[src/rtl/pmem_ctrl_pkg.sv]
// Package for the program-memory controller.
// Holds the controller state encoding, default geometry and a helper that
// derives the page-index width from the page count.
package pmem_ctrl_pkg;

    // Controller states as seen by the core.
    typedef enum logic [2:0] {
        ST_IDLE    = 3'd0,
        ST_HOLD    = 3'd1,
        ST_RESTART = 3'd2,
        ST_RUN     = 3'd3,
        ST_HALT    = 3'd4,
        ST_TIMEOUT = 3'd5
    } state_t;

    localparam int DEF_PC_LEN    = 4;
    localparam int DEF_INSTR_LEN = 8;
    localparam int DEPTH         = 2 ** DEF_PC_LEN;

    // Width of a page index; never narrower than one bit.
    function automatic int page_w(input int pages);
        return (pages > 1) ? $clog2(pages) : 1;
    endfunction

endpackage

[src/rtl/pmem_pages.sv]
// Page storage: PAGES pages of 2**PC_LEN instruction words.
// Ports: clk; write port (we, wr_page, wr_addr, wr_data) sampled on posedge;
//        asynchronous read port (rd_page, rd_addr) -> rd_data.
// Contents are deliberately not reset.
module pmem_pages
    import pmem_ctrl_pkg::*;
#(
    parameter int PC_LEN    = DEF_PC_LEN,
    parameter int INSTR_LEN = DEF_INSTR_LEN,
    parameter int PAGES     = 4
) (
    input  logic                       clk,
    input  logic                       we,
    input  logic [page_w(PAGES)-1:0]   wr_page,
    input  logic [PC_LEN-1:0]          wr_addr,
    input  logic [INSTR_LEN-1:0]       wr_data,
    input  logic [page_w(PAGES)-1:0]   rd_page,
    input  logic [PC_LEN-1:0]          rd_addr,
    output logic [INSTR_LEN-1:0]       rd_data
);

    logic [INSTR_LEN-1:0] mem_r [PAGES][2**PC_LEN];

    // Synchronous write port.
    always_ff @(posedge clk) begin
        if (we) begin
            mem_r[wr_page][wr_addr] <= wr_data;
        end
    end

    assign rd_data = mem_r[rd_page][rd_addr];

endmodule

[src/rtl/pmem_ctrl.sv]
// Program-memory controller: loads pages over a valid/ready stream, feeds the
// core from the active page and sequences core reset/run with page switching,
// halt-loop detection and a run-cycle watchdog.
// Ports: clk/rst; load stream ld_*; select stream sel_* with sel_err pulse;
//        core side core_pc/core_instr/core_rstn; status active_page, halted, timeout.
module pmem_ctrl
    import pmem_ctrl_pkg::*;
#(
    parameter int PC_LEN      = DEF_PC_LEN,
    parameter int INSTR_LEN   = DEF_INSTR_LEN,
    parameter int PAGES       = 4,
    parameter int RESTART_CYC = 4,
    parameter int MAX_CYCLES  = 10000
) (
    input  logic                      clk,
    input  logic                      rst,
    input  logic                      ld_valid,
    output logic                      ld_ready,
    input  logic [page_w(PAGES)-1:0]  ld_page,
    input  logic [INSTR_LEN-1:0]      ld_data,
    input  logic                      ld_last,
    input  logic                      sel_valid,
    output logic                      sel_ready,
    input  logic [page_w(PAGES)-1:0]  sel_page,
    output logic                      sel_err,
    input  logic [PC_LEN-1:0]         core_pc,
    output logic [INSTR_LEN-1:0]      core_instr,
    output logic                      core_rstn,
    output logic [page_w(PAGES)-1:0]  active_page,
    output logic                      halted,
    output logic                      timeout
);

    localparam int PAGE_W = page_w(PAGES);
    localparam int RC_W   = $clog2(RESTART_CYC + 1);

    state_t              state_r, next_state_s;
    logic                busy_r;
    logic [PAGE_W-1:0]   ld_page_r;
    logic [PC_LEN-1:0]   addr_r;
    logic [PAGES-1:0]    page_valid_r;
    logic [PAGE_W-1:0]   active_page_r;
    logic [RC_W-1:0]     rst_cnt_r;
    logic [31:0]         cyc_r;
    logic [PC_LEN-1:0]   prev_pc_r;
    logic                prev_ok_r;
    logic                core_rstn_r, halted_r, timeout_r, sel_err_r;

    logic [PAGE_W-1:0]   wr_page_s;
    logic                first_beat_s, sel_ready_s, sel_fire_s, sel_ok_s;
    logic                act_first_s, act_last_s, restart_s;

    // The page of an in-flight load is taken from the first beat only.
    assign wr_page_s    = busy_r ? ld_page_r : ld_page;
    assign first_beat_s = ld_valid && !busy_r;
    // A select may not race a load onto the same page; the load wins.
    assign sel_ready_s  = !((busy_r && (ld_page_r == sel_page)) ||
                            (first_beat_s && (ld_page == sel_page)));
    assign sel_fire_s   = sel_valid && sel_ready_s;
    assign sel_ok_s     = sel_fire_s && page_valid_r[sel_page];
    assign act_first_s  = first_beat_s && (ld_page == active_page_r);
    assign act_last_s   = ld_valid && ld_last && (wr_page_s == active_page_r);
    assign restart_s    = sel_ok_s || act_last_s;

    pmem_pages #(
        .PC_LEN    (PC_LEN),
        .INSTR_LEN (INSTR_LEN),
        .PAGES     (PAGES)
    ) u_pages (
        .clk     (clk),
        .we      (ld_valid),
        .wr_page (wr_page_s),
        .wr_addr (addr_r),
        .wr_data (ld_data),
        .rd_page (active_page_r),
        .rd_addr (core_pc),
        .rd_data (core_instr)
    );

    // Next-state selection: restart triggers beat active-page holds, which beat per-state flow.
    always_comb begin
        next_state_s = state_r;
        if (restart_s) begin
            next_state_s = ST_RESTART;
        end else if (act_first_s) begin
            next_state_s = ST_HOLD;
        end else begin
            case (state_r)
                ST_RESTART: begin
                    if (rst_cnt_r == RC_W'(RESTART_CYC - 1)) begin
                        next_state_s = ST_RUN;
                    end else begin
                        next_state_s = ST_RESTART;
                    end
                end
                ST_RUN: begin
                    if (prev_ok_r && (core_pc == prev_pc_r)) begin
                        next_state_s = ST_HALT;
                    end else if (cyc_r == 32'(MAX_CYCLES - 1)) begin
                        next_state_s = ST_TIMEOUT;
                    end else begin
                        next_state_s = ST_RUN;
                    end
                end
                default: next_state_s = state_r;
            endcase
        end
    end

    // Load stream bookkeeping: address counter, busy flag and loaded-page map.
    always_ff @(posedge clk or posedge rst) begin
        if (rst) begin
            busy_r       <= 1'b0;
            ld_page_r    <= '0;
            addr_r       <= '0;
            page_valid_r <= '0;
        end else if (ld_valid) begin
            if (first_beat_s) begin
                ld_page_r <= ld_page;
            end
            if (ld_last) begin
                busy_r                  <= 1'b0;
                addr_r                  <= '0;
                page_valid_r[wr_page_s] <= 1'b1;
            end else begin
                busy_r <= 1'b1;
                addr_r <= addr_r + 1'b1;
            end
        end
    end

    // Controller FSM with registered core-facing outputs derived from the next state.
    always_ff @(posedge clk or posedge rst) begin
        if (rst) begin
            state_r       <= ST_IDLE;
            active_page_r <= '0;
            rst_cnt_r     <= '0;
            cyc_r         <= 32'd0;
            prev_pc_r     <= '0;
            prev_ok_r     <= 1'b0;
            core_rstn_r   <= 1'b0;
            halted_r      <= 1'b0;
            timeout_r     <= 1'b0;
            sel_err_r     <= 1'b0;
        end else begin
            state_r     <= next_state_s;
            prev_pc_r   <= core_pc;
            core_rstn_r <= (next_state_s == ST_RUN) || (next_state_s == ST_HALT);
            sel_err_r   <= sel_fire_s && !page_valid_r[sel_page];
            if (sel_ok_s) begin
                active_page_r <= sel_page;
            end
            if (restart_s) begin
                rst_cnt_r <= '0;
                cyc_r     <= 32'd0;
                prev_ok_r <= 1'b0;
                halted_r  <= 1'b0;
                timeout_r <= 1'b0;
            end else begin
                if (state_r == ST_RESTART) begin
                    rst_cnt_r <= rst_cnt_r + 1'b1;
                end
                if (state_r == ST_RUN) begin
                    cyc_r     <= cyc_r + 32'd1;
                    prev_ok_r <= 1'b1;
                end
                if (next_state_s == ST_HALT) begin
                    halted_r <= 1'b1;
                end
                if (next_state_s == ST_TIMEOUT) begin
                    timeout_r <= 1'b1;
                end
            end
        end
    end

    assign ld_ready    = 1'b1;
    assign sel_ready   = sel_ready_s;
    assign sel_err     = sel_err_r;
    assign core_rstn   = core_rstn_r;
    assign active_page = active_page_r;
    assign halted      = halted_r;
    assign timeout     = timeout_r;

endmodule
[config.mk]
export PLATFORM = asap7
export DESIGN_NAME = pmem_ctrl
export DESIGN_NICKNAME = d
export VERILOG_FILES = /design/src/rtl/pmem_ctrl_pkg.sv /design/src/rtl/pmem_pages.sv /design/src/rtl/pmem_ctrl.sv
export SDC_FILE = /design/constraint.sdc
export NUM_CORES = 1
export LEC_CHECK = 0
export BUFFER_PORTS_ARGS = -buffer_cell BUFx2_ASAP7_75t_R
export CELL_PAD_IN_SITES_DETAIL_PLACEMENT = 0
export CELL_PAD_IN_SITES_GLOBAL_PLACEMENT = 1
export CORE_MARGIN = 3
export CORE_UTILIZATION = 30
export CORNER = BC
export CTS_BUF_LIST = BUFx8_ASAP7_75t_R
export CTS_CLUSTER_DIAMETER = 10
export DETAILED_ROUTE_END_ITERATION = 12
export PLACE_DENSITY = 0.6
export SYNTH_ARGS = -nofsm -noshare
export SYNTH_HDL_FRONTEND = slang
export SYNTH_SLANG_ARGS = --single-unit
export TNS_END_PERCENT = 30
[constraint.sdc]
# times in ps, capacitances in fF
create_clock -name clk -period 330 [get_ports clk]
set_input_delay 16.5 -clock clk [delete_from_list [all_inputs] [get_ports clk]]
set_output_delay 16.5 -clock clk [all_outputs]
set_load 0.5 [all_outputs]
==> metrics.txt, run 1 <==
Diodes inserted=0; GRT overflow=0; Seq cells post-synth=572; row count=133; number of global-route vias before repair=23100; Routed wire per std cell=2.90 um; Peak VDD IR=4610 uV; initial core utilization=0.304; H-tree Lvls=3; CP Capture Type=output pin; Mean Syn Cell Area=0.128 um2; DRT Pass-1 Iters=5; P&R area growth vs syn=8.80%; DR vias=27600; vias per cell=7.78; Hold/Removal Path Class=input pin to asynchronous set/reset pin; Slew Viols, Final=0; CP max FO=43; RSZ-0062 raised after global routing=true; Req. time, crit path=314 ps; DR iter-0 viols=686; clock buffer depth=3; Final Util=0.330; register area=172 um2; first-pass GRT wire length=14400 um; largest net degree at the start of global routing=87; Tightest Pin Transition=261 ps; Lkg Pwr=0.266 uW; final setup margin=-24.9 ps; Synth warnings=1; Setup Viol. Count Final=8; Die X=42.3 um; clock skew=5.18 ps; Final TNS setup=-183 ps; Die Area=1790 um2; max-cap viol count=0; failing checks=setup timing; Root Driver=BUFx8; Synth async-reset ratio=0.105; critical path startpoint category=flip-flop; Synth top cells by count=AO21x1, DFFHQNx1, NOR2x1; Yosys top cell area share=0.377; synth unique cells=36; share of layout cells above drive strength 1=0.265; Filler cells=6104; Post-Syn Area=396 um2; DP HPWL=6120 um; CP Class=flip-flop to output pin; Reg clk slew, reported paths=12 ps; Final Net Count=3188; Post-DRT Antenna Nets=0; Max Fclk=2.82 GHz; Inserted Clock Buffers=71; multi-input combinational cell area=196 um2; gpl congestion=0.557; power per cell area=21000 nW/um2; total wire length=10300 um; I/O Pins=37; sequential fraction of the synthesis area=0.435; fin crit share=1.08; status=complete, but fails checks; Area after DPL=399 um2; Top FF cell, synth=DFFHQNx1; TritonCTS clock tree=done; Post-Syn Instances=3083; design area=431 um2; Final min period=355 ps; Placeable Area=1300 um2; DRC viols=0; global-route total usage across every layer=0.0644; Synth area leader=DFFHQNx1; total count of hold-check failures in the final report=0; largest cells by area after synthesis=DFFHQNx1, AO21x1, NOR2x1; Slew HR=0.185; CTS sink count=572; crit path DAT=338 ps; Clock Latency Late Sink=71 ps; die height=42.3 um; Port Buf Inserts=35
==> cell type report <==
cell class                      count  share of cell area
Timing Repair Buffer              209              0.0571
Clock buffer                       84              0.0341
Inverter                          209              0.0215
Clock inverter                     39             0.00433
Tap cell                          333              0.0225
Timing Repair inverter              1            0.000135
Multi-Input combinational cell   2042               0.455
Tie cell                           61             0.00620
Sequential cell                   572               0.400
==> cells by family after synthesis <==
group                  after synthesis  synth area share
buffers and inverters              468            0.0714
AND/OR/NAND/NOR                   1092             0.244
XOR/XNOR                            26            0.0105
other                                1          0.000111
flip-flops                         572             0.435
AO/OA/AOI/OAI                      924             0.239
==> sequential cells by signal, summed over array words and instances, names as in the netlist, 3 cells and up <==
signal,cells
u_pages.mem_r,512
cyc_r,32
addr_r,4
page_valid_r,4
prev_pc_r,4
rst_cnt_r,3
state_r,3
==> through the flow <==
| step | setup WS, ps | power [uW] | hold slack [ps] | std cells |
|---|---|---|---|---|
| floorplan | 68.6 | 6330 | 6.53 | 3143 |
| global placement | 26.5 | 6670 | 37.4 | 3314 |
| detailed placement | 31.7 | 6670 | 37.7 | 3314 |
| CTS | -37.4 | 8930 | 0.0237 | 3526 |
| global route | -38.0 | 9310 | 3.50 | 3550 |
| finish | -24.9 | 9030 | 1.32 | 3550 |
==> per-layer routing <==
| layer | vias to the layer above | GRT usage | routed length [um] |
|---|---|---|---|
| M7 | - | 0 | 0 |
| M2 | 15800 | 0.164 | 4670 |
| M3 | 1139 | 0.124 | 4780 |
| M1 | 10500 | - | - |
| M6 | 0 | 0 | 0 |
| M5 | 0 | 0.0125 | 200 |
| M4 | 150 | 0.0121 | 643 |
==> worst max-delay path, stage by stage (launching register included) <==
cell and delay [ps]:
DFFASRHQNx1 43, BUFx3 23, BUFx6f 24, OA211x2 43, OR3x1 26, AO33x2 32, OR2x2 21, AO32x1 25
BUFx3 14
==> report_power, final <==
part	internal (uW)	switching, uW
Clock	1170	986
Sequential	3600	441
Combinational	1570	1270
Total	6340	2700
==> worst paths after layout <==
check	start	to	slack, ps	cells after the start
worst max-delay path	active_page[1]	core_instr[7]	-25	8
worst min-delay path	rst	page_valid_r[1]	1	4
worst max register to register	busy_r	cyc_r[19]	51	7
worst min register to register	page_valid_r[3]	page_valid_r[3]	38	1
max in group asynchronous	rst	rst_cnt_r[2]	252	4
min in group clk	ld_data[2]	u_pages.mem_r[1][98]	9	5
==> what timing repair did <==
action	CTS	global route
resized for setup	50	45
endpoints found under the hold margin	193	0
setup endpoints to repair	8	8
pin swaps	6	26
setup buffers	5	11
cloned	16	14
hold buffers	68	0
==> placed cells by master (no fill, tap or decap), types with 8 or more instances in the layout <==
cell	netlist	final
AND2x2	102	101
OR5x1	8	8
OR3x1	96	96
AO32x1	8	8
OA21x2	100	100
OA211x2	218	218
BUFx8	0	84
DFFHQNx1	512	512
OR2x2	65	65
BUFx3	7	49
OR4x1	17	17
AOI211x1	40	40
DFFASRHQNx1	60	60
AND4x1	12	12
AND3x1	102	102
AO33x2	16	16
OAI21x1	17	17
BUFx12f	0	20
TIEHIx1	1	61
BUFx4f	3	8
NOR2x1	414	414
BUFx6f	0	20
XOR2x2	20	20
BUFx2	249	98
AO21x1	512	512
NAND2x1	263	259
OA33x2	8	8
INVx1	209	237
INVx2	0	8
Note: power is estimated with default switching activity, not from simulation.
==> run 2: changes to the inputs <==
--- a/config.mk
+++ b/config.mk
@@ -15,6 +15,7 @@
 export CTS_CLUSTER_DIAMETER = 10
 export DETAILED_ROUTE_END_ITERATION = 12
 export PLACE_DENSITY = 0.6
+export REMOVE_ABC_BUFFERS = 1
 export SYNTH_ARGS = -nofsm -noshare
 export SYNTH_HDL_FRONTEND = slang
 export SYNTH_SLANG_ARGS = --single-unit
==> constraint.sdc (replaced) <==
# times in ps, capacitances in fF
create_clock -name clk -period 330 [get_ports clk]
set_input_delay 33 -clock clk [delete_from_list [all_inputs] [get_ports clk]]
set_output_delay 33 -clock clk [all_outputs]
set_load 0.5 [all_outputs]
==> run 2 against run 1 <==
The flow still finishes with violations (setup timing). Register-to-register slack is essentially flat. First-iteration DRC count shrank 17%. Combinational power fell by 5%. Wire length down 3.2%. Sequential share of layout area up 0.67 points. Clock power is 5% higher. Critical path depth rose by 1. Final cell count decreased by 1.7%. Critical path type unchanged. Largest cell class unchanged. Largest power group unchanged.
==> metrics.txt, run 2 (synthesis gave the netlist of run 1 again) <==
Inserted Clock Buffers=70 (-1.4%); Top Registers=u_pages.mem_r (512), cyc_r (32); total count of hold-check failures in the final report=0 (unchanged); Max Fclk=2.66 GHz (-5.6%); RSZ-0062 raised after global routing=true; die height=42.3 um (unchanged); Peak VDD IR=4420 uV (-4.3%); largest net degree at the start of global routing=75 (-14%); gpl congestion=0.562 (+1.0%); Die X=42.3 um (unchanged); DRC viols=0 (unchanged); Port Buf Inserts=35 (unchanged); DR iter-0 viols=572 (-17%); Setup Viol. Count Final=8 (unchanged); Setup WS pre-CTS=39.2 ps (+7.49 ps); Clock Latency Late Sink=73 ps (+2 ps); Routed wire per std cell=2.86 um (-1.5%); power per cell area=21200 nW/um2 (+1.2%); final setup margin=-45.8 ps (-20.9 ps); CTS sink count=572 (unchanged); DR vias=27000 (-2.1%); TritonCTS clock tree=done; Hold/Removal Path Class=input pin to asynchronous set/reset pin; Reg clk slew, reported paths=11 ps (about the same); global-route total usage across every layer=0.0630 (-0.00143); Root Driver=BUFx8; cell breakdown of the critical path=INVx3 > BUFx3 > BUFx12f > OA211x2 > OR3x1 > AO33x2 > OR2x2 > AO32x1 > BUFx2; Tightest Pin Transition=220 ps (-40.7 ps); final hold slack=4.60 ps (+3.27 ps); H-tree Lvls=3 (unchanged); first-pass GRT wire length=14200 um (-1.5%); total wire length=9970 um (-3.2%); fin crit share=1.14 (+0.0634); DRT Pass-1 Iters=4 (-1); Final min period=376 ps (+20.9 ps); max-cap viol count=0 (unchanged); multi-input combinational cell area=196 um2 (about the same); Reg with most FFs=u_pages.mem_r; Filler cells=6079 (-0.41%); Final Util=0.325 (-0.00544); initial core utilization=0.304 (unchanged); clock skew=7.30 ps (+2.12 ps); Post-DRT Antenna Nets=0 (unchanged); I/O Pins=37 (unchanged); failing checks=setup timing; Lkg Pwr=0.260 uW (-2.2%); Diodes inserted=0 (unchanged); Req. time, crit path=297 ps (-17 ps); row count=133 (unchanged); number of global-route vias before repair=22800 (-1.2%); crit path DAT=343 ps (+4 ps); placed insts=3319 (+0.15%); vias per cell=7.75 (-0.39%); PnR Total Power=8990 uW (-0.47%); Final Instance Count excl. Fillers=3489 (-1.7%); P&R area growth vs syn=7.01%; CP max FO=29 (-33%); delay of the slowest cell on the worst path=50 ps (+7 ps); clock buffer depth=3 (unchanged); Slew HR=0.312 (+0.127); register area=172 um2 (unchanged); Largest register FFs=512 (unchanged); DP HPWL=6310 um (+3.1%); Worst Setup SP=active_page[1]; share of layout cells above drive strength 1=0.252 (-0.0126); critical path startpoint category=flip-flop; Die Area=1790 um2 (unchanged); CP Capture Type=output pin; slowest library cell on the worst path=DFFASRHQNx1; Final Net Count=3124 (-2.0%); Placeable Area=1300 um2 (unchanged); GRT overflow=0 (unchanged); Slew Viols, Final=0 (unchanged); CP Class=flip-flop to output pin; status=complete, but fails checks; RR Startpoint=active_page[0]; most frequent cells in the layout=AO21x1, DFFHQNx1, NOR2x1, NAND2x1, INVx1
[run 2: cell types whose count changed in the layout (fill, tap and decap cells not counted), moves of 2 or more]
cell / before / now
BUFx4f: 8 / 6
BUFx2: 98 / 58
NAND2x2: 4 / 2
INVx1: 237 / 230
NAND2x1: 259 / 261
BUFx3: 49 / 46
BUFx12f: 20 / 12
BUFx8: 84 / 90
BUFx6f: 20 / 16
BUFx16f: 7 / 2
[run 2: cell type report]
class	count	share of cell area
clock buffer	90	0.0372
clock inverter	35	0.00434
inverter	209	0.0217
multi-input combinational	2042	0.462
sequential	572	0.406
tap	333	0.0229
tie	61	0.00630
timing repair buffer	147	0.0396
[run 2: worst max-delay path: cells and delay by family, from the launching register on]
kind            cells  cell delay [ps]
simple gates        2               41
buf+inv             4               63
flops               1               50
compound gates      3               97
[run 2: report_power, final]
group / switching [uW] / total (uW) / internal [uW]
Combinational: 1230 / 2690 / 1460
Clock: 1000 / 2260 / 1260
Sequential: 446 / 4040 / 3590
[run 2: path summary, 6_finish.rpt]
| path | to | slack [ps] | cells after the start |
|---|---|---|---|
| worst max-delay path | core_instr[2] | -46 | 9 |
| worst min-delay path | halted | 5 | 2 |
| worst max register to register | core_rstn | 49 | 9 |
| worst min register to register | page_valid_r[1] | 38 | 1 |
| max in group asynchronous | addr_r[2] | 274 | 2 |
| min in group clk | u_pages.mem_r[2][11] | 9 | 3 |
[run 2: repair_timing]
item	in CTS	in global routing
resized for setup	9	38
hold endpoints to repair	32	0
hold buffers	27	0
endpoints found under the setup margin	8	8
setup buffers	2	8
pin swaps	0	29
gates cloned	0	9
[run 2: per-layer routing]
| metal | share of wire | track usage | wire length, um |
|---|---|---|---|
| M2 | 0.46 | 0.161 | 4610 |
| M3 | 0.45 | 0.119 | 4520 |
| M5 | 0.018 | 0.00945 | 176 |
| M4 | 0.067 | 0.0170 | 668 |
| M7 | 0 | 0 | 0 |
| M6 | 0 | 0 | 0 |
[run 2: stage by stage]
step                      TNS, ps  instance area, um2
after floorplan            -79029                 379
after global placement          0                 400
after detailed placement        0                 400
after CTS                    -299                 420
after global routing         -479                 424
final                        -354                 424
==> run 3: changes to the inputs <==
--- a/config.mk
+++ b/config.mk
@@ -18,5 +18,7 @@
 export REMOVE_ABC_BUFFERS = 1
 export SYNTH_ARGS = -nofsm -noshare
 export SYNTH_HDL_FRONTEND = slang
+export SYNTH_HIERARCHICAL = 1
+export SYNTH_MINIMUM_KEEP_SIZE = 0
 export SYNTH_SLANG_ARGS = --single-unit
 export TNS_END_PERCENT = 30
==> run 3 against run 2 <==
The run still ends with setup timing unresolved. Area after synthesis rose by 0.34%. Design area grew 1.3%. Worst hold slack improved by 0.40 ps. Die area is 0.29% higher. Flip-flop and latch count stayed put. Synthesized cell count increased by 0.26%. Largest cell class unchanged. Clock power is essentially flat. Worst setup slack worse by 1.9 ps. Sequential power decreased by 1%. Sequential share of layout area fell by 0.51 points. Critical path depth stayed put. Global-route usage is 0.36 points higher.
==> metrics.txt, run 3 <==
status=complete, but fails checks; failing checks=setup timing; clock skew=3.94 ps (-3.36 ps); share of layout cells above drive strength 1=0.297 (+0.0449); GRT overflow=0 (unchanged); Placeable Area=1310 um2 (+0.15%); Internal=6230 uW (-1.2%); Top Registers=u_pages/mem_r (512), cyc_r (32); vias per cell=7.80 (+0.74%); Lkg Pwr=0.274 uW (+5.5%); sequential fraction of the synthesis area=0.433 (-0.00147); gpl congestion=0.568 (+1.0%); Post-Syn Instances=3091 (+0.26%); Slew Viols, Final=0 (unchanged); Hold/Removal Path Class=input pin to asynchronous set/reset pin; synth unique cells=46 (+28%); delay of the slowest cell on the worst path=48 ps (-2 ps); Port Buf Inserts=35 (unchanged); area share of xor/xnor cells in the synthesized design=0.0113 (+0.000772); combinational share of power=0.297 (-0.002); Synth warnings=33 (+32); switching share of power=0.300 (+0.00230); PnR Total Power=8910 uW (-0.92%); CP Capture Type=output pin; DRC viols=0 (unchanged); Max Fclk=2.65 GHz (-0.49%); most common cell in the netlist=DFFHQNx1; cell breakdown of the critical path=INVx3 > INVx8 > BUFx6f > NAND2x1 > OA211x2 > OR5x1 > AO33x2 > AO31x2 > BUFx3; global-route total usage across every layer=0.0666 (+0.00359); most frequent cells in the layout=DFFHQNx1, NAND2x1, AO21x1, INVx1, OA21x2; CTS sink count=572 (unchanged); Seq pwr share=0.449 (about the same); Final min period=378 ps (+1.85 ps); Inserted Clock Buffers=74 (+5.7%); P&R area growth vs syn=8.00%; Reg clk slew, reported paths=11 ps (about the same); DR vias=27700 (+2.4%); RSZ-0062 raised after global routing=true; Post-DRT Antenna Nets=0 (unchanged); DRT Pass-1 Iters=4 (unchanged); largest cells by area after synthesis=DFFHQNx1, NAND2x1, AO21x1; power per cell area=20800 nW/um2 (-2.2%); number of global-route vias before repair=23100 (+1.3%); Tightest Pin Transition=208 ps (-12.5 ps); post-synthesis adder-cell area fraction=0 (unchanged); Synth async-reset ratio=0.105 (unchanged); Peak VDD IR=4830 uV (+9.4%); Final Net Count=3184 (+1.9%); largest family of logic cells by synthesized area=simple AND/OR/NAND/NOR gates; Die Area=1800 um2 (+0.29%); crit path DAT=345 ps (+2 ps); Synth top cells by count=DFFHQNx1, NAND2x1, AO21x1; final setup margin=-47.7 ps (-1.85 ps); max-cap viol count=0 (unchanged); initial core utilization=0.304 (+0.000577); I/O Pins=37 (unchanged); Reg with most FFs=u_pages/mem_r; die height=42.4 um (+0.15%); critical path startpoint category=flip-flop; Largest register FFs=512 (unchanged); Root Driver=BUFx8; fin crit share=1.14 (+0.00561); clock power share=0.254 (+0.003); Final Util=0.329 (+0.00364); Routed wire per std cell=2.99 um (+4.7%); Die X=42.4 um (+0.15%); CP bufs+invs=4 (unchanged); Top FF cell, synth=DFFHQNx1; Filler cells=6177 (+1.6%); total count of hold-check failures in the final report=0 (unchanged); post-synthesis compound-gate area fraction=0.232 (-0.00764); H-tree Lvls=3 (unchanged); Setup Viol. Count Final=8 (unchanged); Largest delay share family, worst path=compound AO/OA/AOI/OAI gates; total wire length=10600 um (+6.4%); Mean Syn Cell Area=0.128 um2 (about the same); Switch Pwr=2670 uW (-0.15%); largest net degree at the start of global routing=62 (-17%); Diodes inserted=0 (unchanged); row count=133 (unchanged); TritonCTS clock tree=done; simple-gate share of the synthesized area=0.238 (-0.00618); commonest non-fill, non-tap cell in the layout=DFFHQNx1; Slew HR=0.351 (+0.0391); Req. time, crit path=297 ps (about the same); Synth area leader=DFFHQNx1; first-pass GRT wire length=14800 um (+4.4%); Clock Latency Late Sink=71 ps (about the same); CP max FO=25 (-14%); Seq cells post-synth=572 (unchanged); DR iter-0 viols=582 (+1.7%); Post-Syn Area=397 um2 (+0.34%); Final TNS setup=-350 ps (+3.85 ps); slowest library cell on the worst path=DFFASRHQNx1; Yosys top cell area share=0.376 (-0.00127); CP Class=flip-flop to output pin; clock buffer depth=3 (unchanged); DP HPWL=6810 um (+8.0%)
-- run 3: path summary, 6_finish.rpt --
| path | to | cells past startpoint | from | slack [ps] |
|---|---|---|---|---|
| min in group clk | ld_page_r[1] | 4 | ld_page[1] | 9 |
| setup / recovery | core_instr[6] | 9 | active_page[0] | -48 |
| hold / removal | cyc_r[15] | 2 | rst | 5 |
| setup reg to reg | cyc_r[17] | 7 | cyc_r[0] | 35 |
| max in group asynchronous | active_page[1] | 2 | rst | 279 |
| hold reg to reg | page_valid_r[3] | 1 | page_valid_r[3] | 37 |
-- run 3: timing repair --
action | in CTS | in global routing
resized for setup | 29 | 37
cloned | 1 | 11
endpoints found under the hold margin | 42 | 1
setup buffers | 11 | 7
pin swaps | 3 | 19
hold buffers | 27 | 1
endpoints found under the setup margin | 8 | 8
-- run 3: final cells by class --
| cell class | instances | area [um2] | share of cell area |
|---|---|---|---|
| sequential | 572 | 172 | 0.401 |
| tap | 333 | 9.71 | 0.0226 |
| clock inverter | 39 | 2.61 | 0.00608 |
| inverter | 275 | 12.3 | 0.0287 |
| tie | 61 | 2.67 | 0.00622 |
| timing repair buffer | 214 | 22.9 | 0.0535 |
| clock buffer | 88 | 15.4 | 0.0359 |
| multi-input combinational | 1965 | 191 | 0.446 |
-- run 3: cell families after synthesis --
group | Yosys count
AO/OA/AOI/OAI | 894
XOR/XNOR | 28
buffers and inverters | 554
flip-flops | 572
other | 1
AND/OR/NAND/NOR | 1042
-- run 3: power groups by stage --
stage                     combinational, uW  clock (uW)  sequential (uW)
after global placement                 2480           0             4090
final                                  2640        2260             4000
after global routing                   2760        2380             4030
after detailed placement               2480           0             4080
after floorplan                        2130           0             4030
after CTS                              2550        2290             4000
-- run 3: stage by stage --
step           hold slack (ps)  setup WS [ps]  cell area, um2  instances
2_1_floorplan             23.0          -1188             378       2872
3_3_place_gp              37.1           10.3             403       3362
3_5_place_dp              37.3           8.88             403       3362
4_1_cts                 0.0664          -47.8             425       3528
5_1_grt                   3.99          -63.1             429       3547
6_report                  5.00          -47.7             429       3547
-- run 3: layer usage --
layer	vias to the layer above	wire length (um)	global-route usage
M1	10400	-	-
M2	15800	4880	0.172
M3	1301	4780	0.124
M4	133	766	0.0184
M5	2	183	0.00987
M6	0	0	0
M7	-	0	0
